--- src/rtl/memory_pipe_be.sv ---
// memory_pipe_be: single-port memory with byte enables, zero-init sweep, range check and read pipeline.
// Define MEM_PARITY_EN to add per-byte even parity with par_inj / par_err.
module memory_pipe_be #(
  parameter int DATA_WIDTH = 32,
  parameter int ADDR_WIDTH = 4,
  parameter int MEM_DEPTH  = 16,
  parameter int RD_LATENCY = 1
) (
  input  logic                    clk,
  input  logic                    rst,
  input  logic                    WE,
  input  logic                    RE,
  input  logic [DATA_WIDTH/8-1:0] BE,
`ifdef MEM_PARITY_EN
  input  logic                    par_inj,
  output logic                    par_err,
`endif
  input  logic [ADDR_WIDTH-1:0]   Address,
  input  logic [DATA_WIDTH-1:0]   Data_in,
  output logic [DATA_WIDTH-1:0]   Data_out,
  output logic                    valid_out,
  output logic                    ready,
  output logic                    addr_err
);
  localparam int NB = DATA_WIDTH / 8;
  localparam int IW = MEM_DEPTH > 1 ? $clog2(MEM_DEPTH) : 1;
  localparam logic [ADDR_WIDTH-1:0] LAST = ADDR_WIDTH'(MEM_DEPTH - 1);
  typedef enum logic {INIT, RUN} state_t;
  state_t state_q, state_d;
  logic [ADDR_WIDTH-1:0] cnt_q, cnt_d;
  logic [DATA_WIDTH-1:0] mem [MEM_DEPTH];
  logic [IW-1:0] idx;
  logic in_range, sweep, wr_acc, rd_acc;
  logic [DATA_WIDTH-1:0] rd_word;
  logic [RD_LATENCY-1:0] pv_q, pe_q;
  logic [DATA_WIDTH-1:0] pd_q [RD_LATENCY];
  logic [DATA_WIDTH-1:0] dout_q;
  logic valid_q, err_q, wr_err_q;
  assign idx      = Address[IW-1:0];
  assign in_range = {1'b0, Address} < (ADDR_WIDTH + 1)'(MEM_DEPTH);
  assign sweep    = state_q == INIT;
  assign wr_acc   = state_q == RUN && WE;
  assign rd_acc   = state_q == RUN && RE && !WE;
  assign rd_word  = in_range ? mem[idx] : '0;
  assign ready     = state_q == RUN;
  assign Data_out  = dout_q;
  assign valid_out = valid_q;
  assign addr_err  = err_q;
  always_comb begin
    state_d = state_q;
    cnt_d   = cnt_q;
    if (sweep) begin
      cnt_d   = cnt_q + ADDR_WIDTH'(1);
      state_d = cnt_q == LAST ? RUN : INIT;
    end
  end
  always_ff @(posedge clk) begin
    if (!rst) begin
      state_q <= INIT;
      cnt_q   <= '0;
    end else begin
      state_q <= state_d;
      cnt_q   <= cnt_d;
    end
  end
  // No reset on the array: the INIT sweep is what clears it.
  always_ff @(posedge clk) begin
    if (rst) begin
      if (sweep) mem[cnt_q[IW-1:0]] <= '0;
      else if (wr_acc && in_range)
        for (int b = 0; b < NB; b++)
          if (BE[b]) mem[idx][8*b +: 8] <= Data_in[8*b +: 8];
    end
  end
  always_ff @(posedge clk) begin
    if (!rst) begin
      pv_q     <= '0;
      pe_q     <= '0;
      for (int k = 0; k < RD_LATENCY; k++) pd_q[k] <= '0;
      dout_q   <= '0;
      valid_q  <= 1'b0;
      err_q    <= 1'b0;
      wr_err_q <= 1'b0;
    end else begin
      pv_q[0] <= rd_acc;
      pe_q[0] <= rd_acc && !in_range;
      pd_q[0] <= rd_word;
      for (int k = 1; k < RD_LATENCY; k++) begin
        pv_q[k] <= pv_q[k-1];
        pe_q[k] <= pe_q[k-1];
        pd_q[k] <= pd_q[k-1];
      end
      valid_q  <= pv_q[RD_LATENCY-1];
      dout_q   <= pv_q[RD_LATENCY-1] ? pd_q[RD_LATENCY-1] : dout_q;
      err_q    <= (pv_q[RD_LATENCY-1] && pe_q[RD_LATENCY-1]) || wr_err_q;
      wr_err_q <= wr_acc && !in_range;
    end
  end
`ifdef MEM_PARITY_EN
  logic [NB-1:0] par [MEM_DEPTH];
  logic [RD_LATENCY-1:0] pp_q;
  logic rd_perr, perr_q;
  assign par_err = perr_q;
  always_comb begin
    rd_perr = 1'b0;
    for (int b = 0; b < NB; b++) rd_perr = rd_perr | ^{par[idx][b], mem[idx][8*b +: 8]};
    rd_perr = rd_perr && in_range;
  end
  always_ff @(posedge clk) begin
    if (rst) begin
      if (sweep) par[cnt_q[IW-1:0]] <= '0;
      else if (wr_acc && in_range)
        for (int b = 0; b < NB; b++)
          if (BE[b]) par[idx][b] <= ^Data_in[8*b +: 8] ^ par_inj;
    end
  end
  always_ff @(posedge clk) begin
    if (!rst) begin
      pp_q   <= '0;
      perr_q <= 1'b0;
    end else begin
      pp_q[0] <= rd_acc && rd_perr;
      for (int k = 1; k < RD_LATENCY; k++) pp_q[k] <= pp_q[k-1];
      perr_q <= pv_q[RD_LATENCY-1] && pp_q[RD_LATENCY-1];
    end
  end
`endif
endmodule

--- config.mk ---
export PLATFORM = ihp-sg13g2
export DESIGN_NAME = memory_pipe_be
export DESIGN_NICKNAME = d
export VERILOG_FILES = /design/src/rtl/memory_pipe_be.sv
export SDC_FILE = /design/constraint.sdc
export NUM_CORES = 1
export LEC_CHECK = 0
export BUFFER_PORTS_ARGS = -buffer_cell sg13g2_buf_2
export CAP_MARGIN = 0
export CORE_ASPECT_RATIO = 1.25
export CORE_MARGIN = 24
export CORE_UTILIZATION = 30
export DETAILED_ROUTE_END_ITERATION = 8
export PLACE_DENSITY_LB_ADDON = 0.1
export SETUP_SLACK_MARGIN = 0.4
export SYNTH_ARGS = -nofsm -noshare
export SYNTH_HDL_FRONTEND = slang
export SYNTH_SLANG_ARGS = --single-unit
--- constraint.sdc ---
create_clock -name clk -period 1.3 [get_ports clk]
set_input_delay 0.13 -clock clk [delete_from_list [all_inputs] [get_ports clk]]
set_output_delay 0.13 -clock clk [all_outputs]
set_load 0.1 [all_outputs]
--- ihp-sg13g2_excerpts/config.mk ---
# Excerpt of ihp-sg13g2/config.mk
# A value set with ?= is a default, which the design's own settings replace.
export DONT_USE_CELLS += \
sg13g2_lgcp_1 \
sg13g2_sighold \
sg13g2_slgcp_1 \
sg13g2_dfrbp_2
export IO_PLACER_V ?= Metal2
export IO_PLACER_H ?= Metal3
export CORE_MARGIN ?= 17.5
export PLACE_DENSITY ?= 0.65
export MIN_ROUTING_LAYER    ?= Metal2
export MAX_ROUTING_LAYER    ?= Metal5
--- ihp-sg13g2_excerpts/tech.lef ---
# Excerpt of ihp-sg13g2/lef/sg13g2_tech.lef
LAYER Metal1
  TYPE ROUTING ;
  DIRECTION HORIZONTAL ;
  PITCH 0.42 ;
  WIDTH 0.16 ;
END Metal1
LAYER Metal2
  TYPE ROUTING ;
  DIRECTION VERTICAL ;
  PITCH 0.48 ;
  WIDTH 0.20 ;
END Metal2
LAYER Metal3
  TYPE ROUTING ;
  DIRECTION HORIZONTAL ;
  PITCH 0.42 ;
  WIDTH 0.20 ;
END Metal3
LAYER Metal4
  TYPE ROUTING ;
  DIRECTION VERTICAL ;
  PITCH 0.48 ;
  WIDTH 0.20 ;
END Metal4
LAYER Metal5
  TYPE ROUTING ;
  DIRECTION HORIZONTAL ;
  PITCH 0.42 ;
  WIDTH 0.20 ;
END Metal5
# Excerpt of ihp-sg13g2/lef/sg13g2_stdcell.lef
SITE CoreSite
  CLASS CORE ;
  SIZE 0.48 BY 3.78 ;
END CoreSite
--- ihp-sg13g2_excerpts/setRC.tcl ---
# Excerpt of ihp-sg13g2/setRC.tcl
# kohm/um and pF/um, for estimates until the routed wires are extracted.
set_layer_rc -layer Metal2 -resistance 2.53519E-03 -capacitance 1.69121E-04
set_layer_rc -layer Metal3 -resistance 1.54329E-03 -capacitance 1.82832E-04
set_layer_rc -layer Metal4 -resistance 6.31424E-04 -capacitance 1.66454E-04
set_layer_rc -layer Metal5 -resistance 6.84051E-04 -capacitance 8.57431E-05
set_wire_rc -signal -resistance 2.07259E-03 -capacitance 1.73072E-04
set_wire_rc -clock -resistance 2.48603E-03 -capacitance 1.44812E-04
--- ihp-sg13g2_excerpts/cells.lib ---
/* Excerpt of the cell library that the flow read, with its values unchanged. Cells: for some kinds
   of gate, the type with the most instances after synthesis of the first run. Some cells of the
   worst setup path after layout of the first run are included. Delay tables are given for some arcs
   of that path. Other cells, attributes and tables are omitted. */
/* ihp-sg13g2/lib/sg13g2_stdcell_typ_1p20V_25C.lib */
library (sg13g2_stdcell_typ_1p20V_25C) {
  delay_model : table_lookup;
  capacitive_load_unit (1,pf);
  leakage_power_unit : "1pW";
  time_unit : "1ns";
  voltage_unit : "1V";
  nom_temperature : 25;
  nom_voltage : 1.2;
  operating_conditions (sg13g2_stdcell_typ_1p20V_25C) {
    process : 1;
    temperature : 25;
    voltage : 1.2;
  }
  lu_table_template (TIMING_DELAY_7x7ds1) {
    variable_1 : input_net_transition;
    variable_2 : total_output_net_capacitance;
  }
  cell (sg13g2_buf_1) {
    area : 7.2576;
    pin (X) {
      direction : "output";
      function : "A";
      timing () {
        related_pin : "A";
        timing_sense : positive_unate;
        timing_type : combinational;
        cell_rise (TIMING_DELAY_7x7ds1) {
          index_1 ("0.0186, 0.0966, 0.174, 0.3294, 0.6408, 1.263, 2.5074");
          index_2 ("0.001, 0.0234, 0.039, 0.0648, 0.108, 0.18, 0.3");
          values ( \
            "0.0497009, 0.115315, 0.158891, 0.230819, 0.350969, 0.551218, 0.884669", \
            "0.0829743, 0.149228, 0.192875, 0.26469, 0.385024, 0.585176, 0.91895", \
            "0.103788, 0.170779, 0.214343, 0.286279, 0.406452, 0.606907, 0.940268", \
            "0.132908, 0.202704, 0.246186, 0.317797, 0.437829, 0.63809, 0.971759", \
            "0.172056, 0.249008, 0.292117, 0.363637, 0.483223, 0.683356, 1.01661", \
            "0.224761, 0.315172, 0.358203, 0.429152, 0.5489, 0.747993, 1.08054", \
            "0.295565, 0.406667, 0.45348, 0.525325, 0.64542, 0.845755, 1.1786" \
          );
        }
      }
    }
    pin (A) {
      direction : "input";
      capacitance : 0.00226339;
    }
  }
  cell (sg13g2_buf_4) {
    area : 14.5152;
    cell_leakage_power : 337.354;
    pin (X) {
      direction : "output";
      function : "A";
    }
    pin (A) {
      direction : "input";
      capacitance : 0.00370215;
    }
  }
  cell (sg13g2_dfrbpq_1) {
    area : 48.9888;
    cell_leakage_power : 510.516;
    pin (Q) {
      direction : "output";
      function : "IQ";
    }
    pin (CLK) {
      direction : "input";
      capacitance : 0.00276968;
    }
    pin (D) {
      direction : "input";
      capacitance : 0.00141962;
    }
    pin (RESET_B) {
      direction : "input";
      capacitance : 0.00508666;
    }
    ff (IQ,IQN) {
      clear : "RESET_B'";
      clocked_on : "CLK";
      next_state : "D";
    }
  }
  cell (sg13g2_mux2_1) {
    area : 18.144;
    cell_leakage_power : 246.339;
    pin (X) {
      direction : "output";
      function : "(!S*A0)+(S*A1)";
    }
    pin (A0) {
      direction : "input";
      capacitance : 0.00278055;
    }
    pin (A1) {
      direction : "input";
      capacitance : 0.00288461;
    }
    pin (S) {
      direction : "input";
      capacitance : 0.00505031;
    }
  }
  cell (sg13g2_nor2_1) {
    area : 7.2576;
    cell_leakage_power : 82.9235;
    pin (Y) {
      direction : "output";
      function : "!(A+B)";
    }
    pin (A) {
      direction : "input";
      capacitance : 0.00304068;
    }
    pin (B) {
      direction : "input";
      capacitance : 0.00291906;
    }
  }
  cell (sg13g2_nor2_2) {
    area : 10.8864;
    pin (Y) {
      direction : "output";
      function : "!(A+B)";
      timing () {
        related_pin : "B";
        timing_sense : negative_unate;
        timing_type : combinational;
        cell_rise (TIMING_DELAY_7x7ds1) {
          index_1 ("0.0186, 0.0966, 0.174, 0.3294, 0.6408, 1.263, 2.5074");
          index_2 ("0.001, 0.0234, 0.039, 0.0648, 0.108, 0.18, 0.3");
          values ( \
            "0.0310609, 0.0993172, 0.144975, 0.219761, 0.344584, 0.552478, 0.899323", \
            "0.0515849, 0.133242, 0.179925, 0.255235, 0.380412, 0.588677, 0.935714", \
            "0.062146, 0.161613, 0.212425, 0.289809, 0.415365, 0.623506, 0.970105", \
            "0.0767924, 0.204997, 0.266687, 0.354271, 0.486423, 0.696637, 1.04305", \
            "0.0960221, 0.26652, 0.346924, 0.456857, 0.612191, 0.839146, 1.19266", \
            "0.121341, 0.34647, 0.454533, 0.599503, 0.797765, 1.07213, 1.46405", \
            "0.153764, 0.45101, 0.594452, 0.790402, 1.05603, 1.41106, 1.90204" \
          );
        }
      }
    }
    pin (A) {
      direction : "input";
      capacitance : 0.00580332;
    }
    pin (B) {
      direction : "input";
      capacitance : 0.00560432;
    }
  }
}
# == Yosys cells after proc, flatten, opt, wreduce, memory -nomap -nowiden ==
# Memories as Yosys holds them, arrays and structs flattened. A register that Yosys moved wholly into a read port is not among the register bits.
# Cells that the tools add are included.
# classes
shift,0
n_mux,32
magnitude_cmp,0
bitwise,0
n_eq_ne,1
n_addsub,1
n_reduce_logical,7
mul,0
div,0
# op_table
cell,count
2-to-1 mux 32 bit,2
OR reduction 32 bit,2
2-to-1 mux 1 bit,28
2-to-1 mux 4 bit,2
"adder 4 x 1 -> 4 bit, second input constant",1
"equality test 4 bit, second input constant",1
logical AND 1 bit,3
zero test 1 bit,2
# totals
output_inout_bits,35
mem_bits_ro,0
ff_bits,7
input_bits,44
elab_cells,47
memories,2
ramBits,544
latch_bits,0
# mem_list
name,words,width,rd,rd_ports_with_merged_regs,write_ports,line_no,text
mem,16,32,1,0,1,31,logic [DATA_WIDTH-1:0] mem [MEM_DEPTH];
pd_q,1,32,1,1,1,36,logic [DATA_WIDTH-1:0] pd_q [RD_LATENCY];

# == Depth between registers and ports, before layout ==
# Gate-level depths: netlist of the first run.
# depth
depth_word,7
ltp_mapped,11
mapped_depth_nobuf,5

# == Worst setup path before layout of the first run ==
# No wires, ideal clock.
# synth_timing
kind,register to register
from,register state_q (netlist: ready)
to,memory mem[5][23]
t_arrival_ns,1.561
required_time_ns,1.178
path_slack_ns,-0.383
period_less_slack_ns,1.683
path_stages_with_launch,12
cell_sequence,dfrbpq_1 -> buf_16 -> nand3_1 -> buf_4 -> or2_1 -> buf_8 -> buf_16 -> a21o_1 -> buf_8 -> nand2_2 -> buf_8 -> mux2_1
# synth_via
elab_chain_len,7
elab_cells_between_ends,24
# synth_lines
item,line_no,text
"start, declared",29,"state_t state_q, state_d;"
"start signal, assigned",62,state_q <= state_d;
logical AND 1 bit,42,assign wr_acc = state_q == RUN && WE;
2-to-1 mux 1 bit,70,else if (wr_acc && in_range)
2-to-1 mux 1 bit,69,if (sweep) mem[cnt_q[IW-1:0]] <= '0;
2-to-1 mux 1 bit,68,if (rst) begin
2-to-1 mux 1 bit (implied by the code),72,if (BE[b]) mem[idx][8*b +: 8] <= Data_in[8*b +: 8];
OR reduction 32 bit (no line),-,
2-to-1 mux 32 bit (no line) or 2-to-1 mux 4 bit (tied branches),-,
"end, declared",31,
# Several ways; a longest one is shown, not always the timed one.

# == Worst setup path in the final report of the first run ==
# layout_timing
from,register state_q (netlist: ready)
to,memory mem[7][16]
# The elaborated chain is that of the path after synthesis.

# == The excerpt's cells in the synthesized netlist of the first run ==
# synth_cell_usage
lib_cell,count,total_area_um2
dfrbpq_1,583,28560.5
mux2_1,556,10088.1
buf_4,89,1291.9
nor2_1,67,486.3
buf_1,27,196.0
nor2_2,11,119.8
other types (28),595,10072.8
total,1928,50815.1

# == Worst setup path after layout of the first run, arc by arc ==
# Loads are pin plus wire capacitance. Wire resistance can move a delay away from a plain table lookup.
# layout_launch
kind,register to register
launch_clock_arrival_ns,0.3454
# layout_arcs
lib_cell,pins,edges,input_wire_delay_ns,input_transition_ns,fanout,load_cap_pF,arc_delay_ns
dfrbpq_2,CLK->Q,rise->rise,0.0000,0.0255,3,0.0111,0.1866
nand3_1,A->Y,rise->fall,0.0001,0.0366,1,0.0134,0.1267
buf_4,A->X,fall->fall,0.0003,0.1329,4,0.0274,0.1301
or2_1,B->X,fall->fall,0.0004,0.0380,2,0.0138,0.1311
buf_8,A->X,fall->fall,0.0002,0.0588,8,0.0343,0.0939
nor2_2,B->Y,fall->rise,0.0003,0.0288,2,0.0270,0.1141
buf_8,A->X,rise->rise,0.0004,0.1252,4,0.0258,0.1127
buf_1,A->X,rise->rise,0.0001,0.0306,1,0.0077,0.0744
a21oi_2,A2->Y,rise->fall,0.0001,0.0402,1,0.0101,0.0683
buf_8,A->X,fall->fall,0.0001,0.0736,8,0.0824,0.1168
mux2_1,S->X,fall->rise,0.0016,0.0469,1,0.0050,0.1401
# layout_path_end
t_arrival_ns,1.6436
required_time_ns,1.5277
path_slack_ns,-0.1158

==> impl_metrics.csv, run 1 <==
group,metric,value,unit
pwr,power.share.sequential,57.1,%
logic_synthesis,synth_area,50800,um^2
run_status,violations,"fanout limit, setup timing",
pwr,leakagePower,6940,nW
floorplanning,die-area,211000,um^2
worst_hold_path,hold_path_startpoint,"Data_in[12]",
floorplanning,start_util,30.2,%
pwr,switching_share,15.2,%
place,dp_hpwl,78.8,mm
logic_synthesis,yosys-top-cells-area,"dfrbpq_1 (56%), mux2_1 (20%), mux4_1 (8.7%), buf_8 (3.1%), buf_4 (2.5%)",
detailed_routing,finalWirelength,109,mm
pwr,clockPowerShare,38.7,%
timing,grt_setup_unrepaired,"true",
clocking,path_clk_slew,30,ps
pwr,peakVddDrop,0.0227,V
critical_path,cp.arrival,1640,ps
timing,finalSetupViolations,502,
global_route,grt_overflow,0,
clocking,clkSinkCount,583,
pwr,power.total,0.0426,W
timing,final_hold_viol_count,0,
detailed_routing,drcViolationCount,0,
timing,finalHoldWorstSlack,102,ps
logic_synthesis,synth_top_area_cell,"dfrbpq_1",
critical_path,r2r-start,"ready",
clocking,insertion_delay,350,ps
critical_path,cp-start-kind,"flop",
timing,skew,8.11,ps
detailed_routing,drt_iter0_markers,560,
floorplanning,die_x,416,um
pwr,switchingPower,0.00649,W
run_status,status,"finished, violations left",
logic_synthesis,ys_seq_elements,583,
floorplanning,die_y,508,um
global_route,grt_pass1_vias,18800,
detailed_routing,wl_per_cell,37.0,um
logic_synthesis,syn_area_per_cell,26.4,um^2
logic_synthesis,synth_ff_type,"dfrbpq_1",
run,cap_violations,0,
logic_synthesis,yosysMostFrequentCell,"dfrbpq_1",
worst_hold_path,hp-class,"in2reg",
place,dpl_worst_slack,-459,ps
detailed_routing,via_count,16600,
timing,clock.fmax,0.706,GHz
critical_path,crit_type,"reg2reg",
logic_synthesis,yosysTopAreaCellShare,56.2,%
timing,fanout_violations,1,
finish,drive_gt1_share,24.5,%
critical_path,crit_path_max_fanout,8,
global_route,grt_usage,6.70,%
clocking,cts_root_buffer,"buf_16",
pwr,comb_power_share,4.2,%
timing,report.final.slew_viol_count,0,
logic_synthesis,synth_top_cells_by_count,"dfrbpq_1 (583), mux2_1 (556), mux4_1 (116), buf_4 (89), nor2_1 (67)",
finish,antenna_cells,0,
detailed_routing,drt_first_pass_iters,4,
critical_path,end_kind,"flop",
timing,tightest_slew,223,ps
logic_synthesis,ys_seq_area_share,56.2,%
timing,maxSlewHeadroom,91.1,%
finish,area_growth,29.3,%
clocking,cts_tree,"done",
finish,final_core_util,39.1,%
timing,period_share,109,%
place,gp_congestion,0.456,
place,dp.cells,2764,
clocking,h-tree-depth,4,
global_route,grt_start_max_net_pins,17,
pwr,power_density,649,nW/um^2
logic_synthesis,yosys_warnings,1,
finish,fin_cells,2931,
place,io_buffers,77,
global_route,antenna_found_initial,0,
timing,post-route-min-period,1420,ps
finish,fin_nets,2969,
clocking,clockBufferDepth,3,
clocking,cts_buffers,90,
logic_synthesis,syn_inst,1928,
critical_path,cp.required,1530,ps
floorplanning,num_tap_cells,0,
floorplanning,num_io_pins,79,
timing,setup_ws,-116,ps
detailed_routing,drtAntennaViolNets,0,
global_route,grt_pass1_wl,157,mm
detailed_routing,viasPerCell,5.67,
critical_path,startpoint,"ready",
pwr,p_int,0.0361,W
floorplanning,rows,121,
logic_synthesis,ys_types,34,
floorplanning,design.core.area,168000,um^2
power by group through the flow:
| stage | Sequential [W] | Combinational [W] | Clock (W) |
|---|---|---|---|
| detailed placement | 0.0245 | 0.00173 | 0 |
| global placement | 0.0245 | 0.00173 | 0 |
| global route | 0.0243 | 0.00193 | 0.0175 |
| finish | 0.0244 | 0.00179 | 0.0165 |
| floorplan | 0.0245 | 0.00123 | 0 |
| CTS | 0.0243 | 0.00178 | 0.0168 |
kinds of logic (layout without fill, tap and decap cells):
family	Yosys count	count (layout)	synth area share, %
multiplexers	672	672	28.6
flip-flops	583	583	56.2
AND/OR/NAND/NOR	289	289	4.98
buffers and inverters	227	648	6.98
AO/OA/AOI/OAI	152	152	3.17
XOR/XNOR	3	3	0.0857
other	2	584	0.0286
cell type report:
cell class                 count  area [um^2]
multi-input combinational   1116        19100
clock buffer                  97         4400
timing repair buffer         545         9270
clock inverter                 1         5.44
tie                          584         4240
inverter                       5         34.5
fill                        9976       102000
sequential                   583        28600
metrics by stage:
step,setup TNS (ps),instance area [um^2]
floorplan,-77140,56000
global placement,-82060,58700
detailed placement,-84960,58700
CTS,-23380,64800
global route,-61300,65700
finish,-27950,65700
worst paths after layout:
| path | endpoint | slack (ps) | cells after the start |
|---|---|---|---|
| worst min-delay path | mem[12][12] | 100 | 3 |
| worst min register to register | Data_out[23] | 280 | 2 |
| worst max-delay path | mem[7][16] | -120 | 10 |
| worst max register to register | mem[7][16] | -120 | 10 |
routing by layer:
| layer | vias up | GRT usage, % | wire length (um) | part of all wire, % |
|---|---|---|---|---|
| Metal1 | 8897 | - | - | - |
| Metal2 | 7638 | 16.3 | 59700 | 55 |
| Metal3 | 76 | 10.9 | 47800 | 44 |
| Metal4 | 2 | 0.0394 | 1030 | 0.95 |
| Metal5 | - | 0 | 8 | 0.0074 |
state kept, by name (all words and copies together) (netlist names):
register,cells
Data_out,32
mem,512
pv_q,1
valid_out,1
cnt_q,4
ready,1
pd_q,32
what timing repair did:
item,in CTS,in global routing
setup buffers,38,27
hold buffers,3,1
gates resized for setup,192,112
setup endpoints to repair,603,584
pin swaps,57,35
endpoints found under the hold margin,2,1
placed cells by master, fill, tap and decap left out, drive strengths merged:
cell type    count
nand2b          43
dfrbpq         583
buf            638
nand2           71
nor2b            2
mux4           116
nor2            78
a21o             6
a21oi           97
a22oi           20
and3             1
o21ai           29
inv              6
nor4             8
or2              5
xnor2            3
dlygate4sd3      4
and2            50
mux2           556
tiehi          583
nor3            26
nand3            5
tielo            1
critical path, cell delays in order (launching register included):
cell      delay, ps
dfrbpq_2        190
nand3_1         130
buf_4           130
or2_1           130
buf_8            90
nor2_2          110
buf_8           110
buf_1            70
a21oi_2          70
buf_8           120
mux2_1          140
Note: power is estimated with default switching activity, not from simulation.
==> run 2: changes to the inputs <==
--- a/config.mk
+++ b/config.mk
@@ -12,6 +12,7 @@
 export CORE_UTILIZATION = 30
 export DETAILED_ROUTE_END_ITERATION = 8
 export PLACE_DENSITY_LB_ADDON = 0.1
+export RECOVER_POWER = 50
 export SETUP_SLACK_MARGIN = 0.4
 export SYNTH_ARGS = -nofsm -noshare
 export SYNTH_HDL_FRONTEND = slang
==> run 2 against run 1 <==
  * The flow still finishes with violations (fanout limit, setup timing)
  * Cell count is the same
  * Critical path depth is the same
  * Non-clock buffer count is the same
  * Clock power is essentially flat
  * Register-to-register slack is essentially flat
  * Setup slack lost 1.8 ps
  * Cell area shrank 0.21%
  * Clock skew shrank 1.1 ps
  * Clock-buffer cell count is the same
  * Critical path type unchanged
  * Largest power group unchanged
==> impl_metrics.csv, run 2 (synthesis results as in run 1) <==
group,metric,value,unit
run_status,status,"finished, violations left",
run_status,violations,"fanout limit, setup timing",
pwr,power_density,650,nW/um^2
place,io_buffers,77,
timing,final_hold_viol_count,0,
detailed_routing,drcViolationCount,0,
worst_hold_path,min_to,"mem[12][12]",
floorplanning,die_x,416,um
global_route,grt.metal4_usage,0.0394,%
clocking,h-tree-depth,4,
detailed_routing,wl_metal3,47.8,mm
floorplanning,num_io_pins,79,
finish,drive_gt1_share,23.8,%
floorplanning,design.core.area,168000,um^2
finish,final_common_cell,"tiehi",
critical_path,critPathSlowestCell,"dfrbpq_2",
finish,area_growth,29.0,%
floorplanning,num_tap_cells,0,
floorplanning,rows,121,
clocking,clockBufferDepth,3,
critical_path,startpoint,"ready",
clocking,insertion_delay,350,ps
timing,report.final.slew_viol_count,0,
global_route,antenna_found_initial,0,
finish,antenna_cells,0,
global_route,busiest_layer,"Metal2",
critical_path,max_stage_delay,190,ps
critical_path,cp.arrival,1650,ps
finish,final_cell_mix,"tiehi (583), mux2_1 (556), dfrbpq_1 (538)",
critical_path,end_kind,"flop",
clocking,path_clk_slew,30,ps
critical_path,crit_type,"reg2reg",
timing,finalSetupViolations,508,
global_route,grt_usage,6.70,%
timing,post-route-min-period,1420,ps
detailed_routing,routedLengthmetal2,59.8,mm
worst_hold_path,hold_depth,3,
global_route,grt_start_max_net_pins,17,
worst_hold_path,hold_path_startpoint,"Data_in[12]",
global_route,use_metal2,16.3,%
critical_path,rr_endpoint,"mem[7][16]",
critical_path,cp_common_cell,"buf_8",
timing,period_share,109,%
floorplanning,start_util,30.2,%
detailed_routing,viasPerCell,5.67,
detailed_routing,drt_first_pass_iters,4,
worst_hold_path,hp-class,"in2reg",
timing,final.setup.tns,-28830,ps
place,dp_hpwl,78.8,mm
detailed_routing,wl_per_cell,37.0,um
global_route,gr-usage-metal3,10.9,%
finish,top_register,"mem",
critical_path,r2r-start,"ready",
finish,final_core_util,39.0,%
place,gp_congestion,0.456,
detailed_routing,wl_metal4,839,um
finish,largest_register_ffs,512,
detailed_routing,drtAntennaViolNets,0,
pwr,peakVddDrop,0.0228,V
timing,grt_setup_unrepaired,"true",
clocking,cts_buffers,90,
timing,clock.fmax,0.705,GHz
critical_path,crit_path_max_fanout,8,
timing,setup_ws,-118,ps
timing,tightest_slew,392,ps
detailed_routing,via_count,16600,
floorplanning,die-area,211000,um^2
critical_path,cp.required,1530,ps
timing,skew,6.96,ps
clocking,cts_root_buffer,"buf_16",
pwr,leakagePower,6950,nW
clocking,clkSinkCount,583,
critical_path,reg2reg_setup_slack,-120,ps
timing,fanout_violations,1,
global_route,grt_overflow,0,
global_route,grt_pass1_vias,18800,
critical_path,crit_chain,"nand3_1 > buf_4 > or2_1 > buf_8 > nor2_2 > buf_8 > buf_1 > a21oi_2 > buf_8 > mux2_1",
clocking,cts_tree,"done",
run,cap_violations,0,
global_route,grt_pass1_wl,157,mm
detailed_routing,drt_iter0_markers,547,
critical_path,r2r_cells,10,
finish,fin_nets,2969,
critical_path,cp-start-kind,"flop",
detailed_routing,finalWirelength,109,mm
floorplanning,die_y,508,um
timing,maxSlewHeadroom,84.4,%
[run 2: critical path, delay by kind of cell (launching register included)]
kind	cells	cell delay (ps)
flip-flops	1	190
AO/OA/AOI/OAI	1	70
AND/OR/NAND/NOR	3	370
multiplexers	1	140
buffers and inverters	5	520
[run 2: worst max-delay path by stage]
stage / end / slack [ps]
final: mem[7][16] / -120
after global placement: mem[5][29] / -230
after global routing: mem[4][4] / -180
after CTS: mem[4][4] / -110
after detailed placement: pd_q[0][26] / -460
after floorplan: mem[5][23] / -190
[run 2: per-layer routing]
metal   vias up  share of wire [%]
Metal1     8893                  -
Metal2     7650                 55
Metal3       80                 44
Metal4        6               0.77
Metal5        -              0.063
[run 2: where the power goes]
part	switching, W	internal, W	total (W)
Sequential	0.0000123	0.0243	0.0244
Combinational	0.000824	0.000950	0.00178
Clock	0.00565	0.0108	0.0165
Total	0.00649	0.0361	0.0426
[run 2: repair_timing]
action | in CTS | in global routing
setup buffers | 38 | 27
gates cloned | 0 | 0
hold buffers | 3 | 1
endpoints found under the hold margin | 2 | 1
endpoints found under the setup margin | 603 | 584
pin swaps | 57 | 35
resized for setup | 192 | 112
[run 2: through the flow]
step                area [um^2]  power [W]  hold WS, ps  setup slack (ps)  std cells
CTS                       64800     0.0429         5.63              -108       2903
floorplan                 56000     0.0258          214              -190       2510
global route              65600     0.0437         4.81              -183       2931
global placement          58700     0.0263          271              -234       2763
detailed placement        58700     0.0263          273              -459       2764
finish                    65600     0.0426          101              -118       2931
[run 2: cell type report]
cell class	count	area [um^2]
Inverter	5	32.7
Tie cell	584	4240
Timing Repair Buffer	545	9140
Multi-Input combinational cell	1116	19100
Clock buffer	97	4400
Sequential cell	583	28600
Clock inverter	1	5.44
Fill cell	9991	103000
==> run 3: changes to the inputs <==
--- a/config.mk
+++ b/config.mk
@@ -5,7 +5,7 @@
 export SDC_FILE = /design/constraint.sdc
 export NUM_CORES = 1
 export LEC_CHECK = 0
-export BUFFER_PORTS_ARGS = -buffer_cell sg13g2_buf_2
+export BUFFER_PORTS_ARGS = -buffer_cell sg13g2_buf_4
 export CAP_MARGIN = 0
 export CORE_ASPECT_RATIO = 1.25
 export CORE_MARGIN = 24
==> constraint.sdc (replaced) <==
create_clock -name clk -period 1.6 [get_ports clk]
set_input_delay 0.16 -clock clk [delete_from_list [all_inputs] [get_ports clk]]
set_output_delay 0.16 -clock clk [all_outputs]
set_load 0.1 [all_outputs]
==> run 3 against run 2 <==
  * The flow finishes with violations (fanout limit)
  * Cell area down 4.3%
  * Highest routed layer is now Metal4
  * Critical path depth down 2
  * First-iteration DRC count down 0.55%
  * Clock power down 19%
  * Sequential cell count unchanged
  * Routed wire length down 3.6%
  * Die area unchanged
  * Sequential share of layout area up 1.8 points
  * Sequential power down 19%
  * Clock-buffer cell count unchanged
==> impl_metrics.csv, run 3 (synthesis results as in run 1) <==
group,metric,value,unit
run_status,status,"finished, violations left",
run_status,violations,"fanout limit",
pwr,clockPowerShare,38.8,%
floorplanning,die_y,508,um
critical_path,rr_endpoint,"mem[3][17]",
floorplanning,num_io_pins,79,
finish,final_core_util,37.3,%
timing,post-route-min-period,1440,ps
finish,fin_nets,2869,
floorplanning,design.core.area,168000,um^2
global_route,use_metal2,15.1,%
pwr,p_int,0.0292,W
finish,register_area,28600,um^2
clocking,clkSinkCount,583,
critical_path,max_stage_delay,180,ps
finish,antenna_cells,0,
clocking,cts_tree,"done",
timing,finalHoldWorstSlack,137,ps
critical_path,cp-start-kind,"flop",
worst_hold_path,min_to,"mem[5][11]",
detailed_routing,finalWirelength,105,mm
detailed_routing,drtAntennaViolNets,0,
global_route,grt_pass1_wl,152,mm
timing,report.final.slew_viol_count,0,
global_route,grt_pass1_vias,18300,
pwr,switching_share,15.1,%
place,dp_hpwl,76.7,mm
global_route,grt.metal4_usage,0.240,%
global_route,grt_start_max_net_pins,17,
critical_path,crit_chain,"buf_4 > inv_1 > a21oi_1 > buf_1 > or2_1 > o21ai_1 > buf_8 > mux2_1",
finish,drive_gt1_share,17.1,%
clocking,cts_root_buffer,"buf_16",
clocking,h-tree-depth,4,
timing,clock.fmax,0.695,GHz
finish,final_cell_mix,"tiehi (583), dfrbpq_1 (580), mux2_1 (556)",
global_route,grt_overflow,0,
critical_path,cp_num_buf_inv,4,
timing,final.setup.tns,0,ps
critical_path,reg2reg_setup_slack,160,ps
detailed_routing,drt_first_pass_iters,4,
pwr,comb_power_share,3.6,%
critical_path,r2r_cells,8,
timing,tightest_slew,444,ps
critical_path,crit_type,"reg2reg",
clocking,path_clk_slew,30,ps
place,gp_congestion,0.460,
finish,top_register,"mem",
worst_hold_path,hp-class,"in2reg",
critical_path,critPathTopFamily,"buffers and inverters",
floorplanning,die_x,416,um
timing,period_share,90.0,%
detailed_routing,drcViolationCount,0,
clocking,insertion_delay,340,ps
finish,area_growth,23.5,%
worst_hold_path,hold_depth,3,
detailed_routing,via_count,16200,
timing,finalSetupViolations,0,
critical_path,startpoint,"ready",
place,io_buffers,77,
global_route,grt_usage,6.48,%
place,place_area,56100,um^2
critical_path,crit_path_max_fanout,8,
finish,fill_cells,10100,
timing,fanout_violations,1,
timing,maxSlewHeadroom,82.3,%
finish,largest_register_ffs,512,
critical_path,cp.required,1820,ps
pwr,switchingPower,0.00518,W
detailed_routing,wl_per_cell,37.0,um
pwr,power.share.sequential,57.5,%
finish,multi_input_area,18800,um^2
floorplanning,start_util,30.2,%
detailed_routing,viasPerCell,5.73,
timing,final_hold_viol_count,0,
floorplanning,rows,121,
worst_hold_path,hold_path_startpoint,"Data_in[11]",
pwr,leakagePower,7050,nW
clocking,cts_buffers,90,
clocking,clockBufferDepth,3,
floorplanning,num_tap_cells,0,
global_route,busiest_layer,"Metal2",
timing,grt_setup_unrepaired,"true",
global_route,antenna_found_initial,1,
finish,fin_cells,2831,
run,cap_violations,0,
place,dp.cells,2632,
critical_path,r2r-start,"ready",
finish,final_common_cell,"tiehi",
pwr,peakVddDrop,0.00680,V
global_route,gr-usage-metal3,10.9,%
critical_path,end_kind,"flop",
floorplanning,die-area,211000,um^2
finish,finish.instance_area,62800,um^2
pwr,power_density,548,nW/um^2
critical_path,critPathSlowestCell,"dfrbpq_2",
critical_path,cp.arrival,1660,ps
detailed_routing,drt_iter0_markers,544,
timing,skew,6.05,ps
## run 3: worst max-delay path by stage
stage / endpoint / depth (start not counted) / slack [ps]
2_1_floorplan: mem[5][23] / 11 / 110
3_3_place_gp: mem[15][14] / 6 / -300
3_5_place_dp: mem[15][11] / 6 / -280
4_1_cts: mem[13][8] / 8 / 250
5_1_grt: mem[13][16] / 8 / 90
6_report: mem[3][17] / 8 / 160
## run 3: tightest hold or removal path, stage by stage
cell	delay, ps
buf_4	60
and2_2	110
mux2_1	120
## run 3: layout make-up
class | count | share of cell area, %
clock buffer | 97 | 7.01
tie | 584 | 6.75
clock inverter | 1 | 0.00867
multi-input combinational | 1116 | 30.0
sequential | 583 | 45.5
timing repair buffer | 445 | 10.7
inverter | 5 | 0.0434
## run 3: stage by stage
| stage | setup WS, ps | total power, W |
|---|---|---|
| after global routing | 94.4 | 0.0353 |
| final | 160 | 0.0344 |
| after detailed placement | -283 | 0.0212 |
| after floorplan | 110 | 0.0209 |
| after global placement | -298 | 0.0212 |
| after CTS | 248 | 0.0347 |
## run 3: metal layers
layer	wire, um	share of wire [%]
Metal5	0	0
Metal4	1610	1.5
Metal3	47900	46
Metal2	55200	53
## run 3: power groups by stage
stage / clock, W / sequential (W) / combinational [W]
after floorplan: 0 / 0.0199 / 0.000920
after global placement: 0 / 0.0199 / 0.00123
after detailed placement: 0 / 0.0199 / 0.00123
after CTS: 0.0136 / 0.0198 / 0.00126
after global routing: 0.0141 / 0.0198 / 0.00136
final: 0.0134 / 0.0198 / 0.00125
## run 3: repair_timing
action | 4_1_cts | 5_1_grt
endpoints found under the hold margin | 1 | 0
hold buffers | 1 | 0
setup buffers | 81 | 19
gates resized for setup | 163 | 32
endpoints found under the setup margin | 514 | 527
pin swaps | 65 | 17
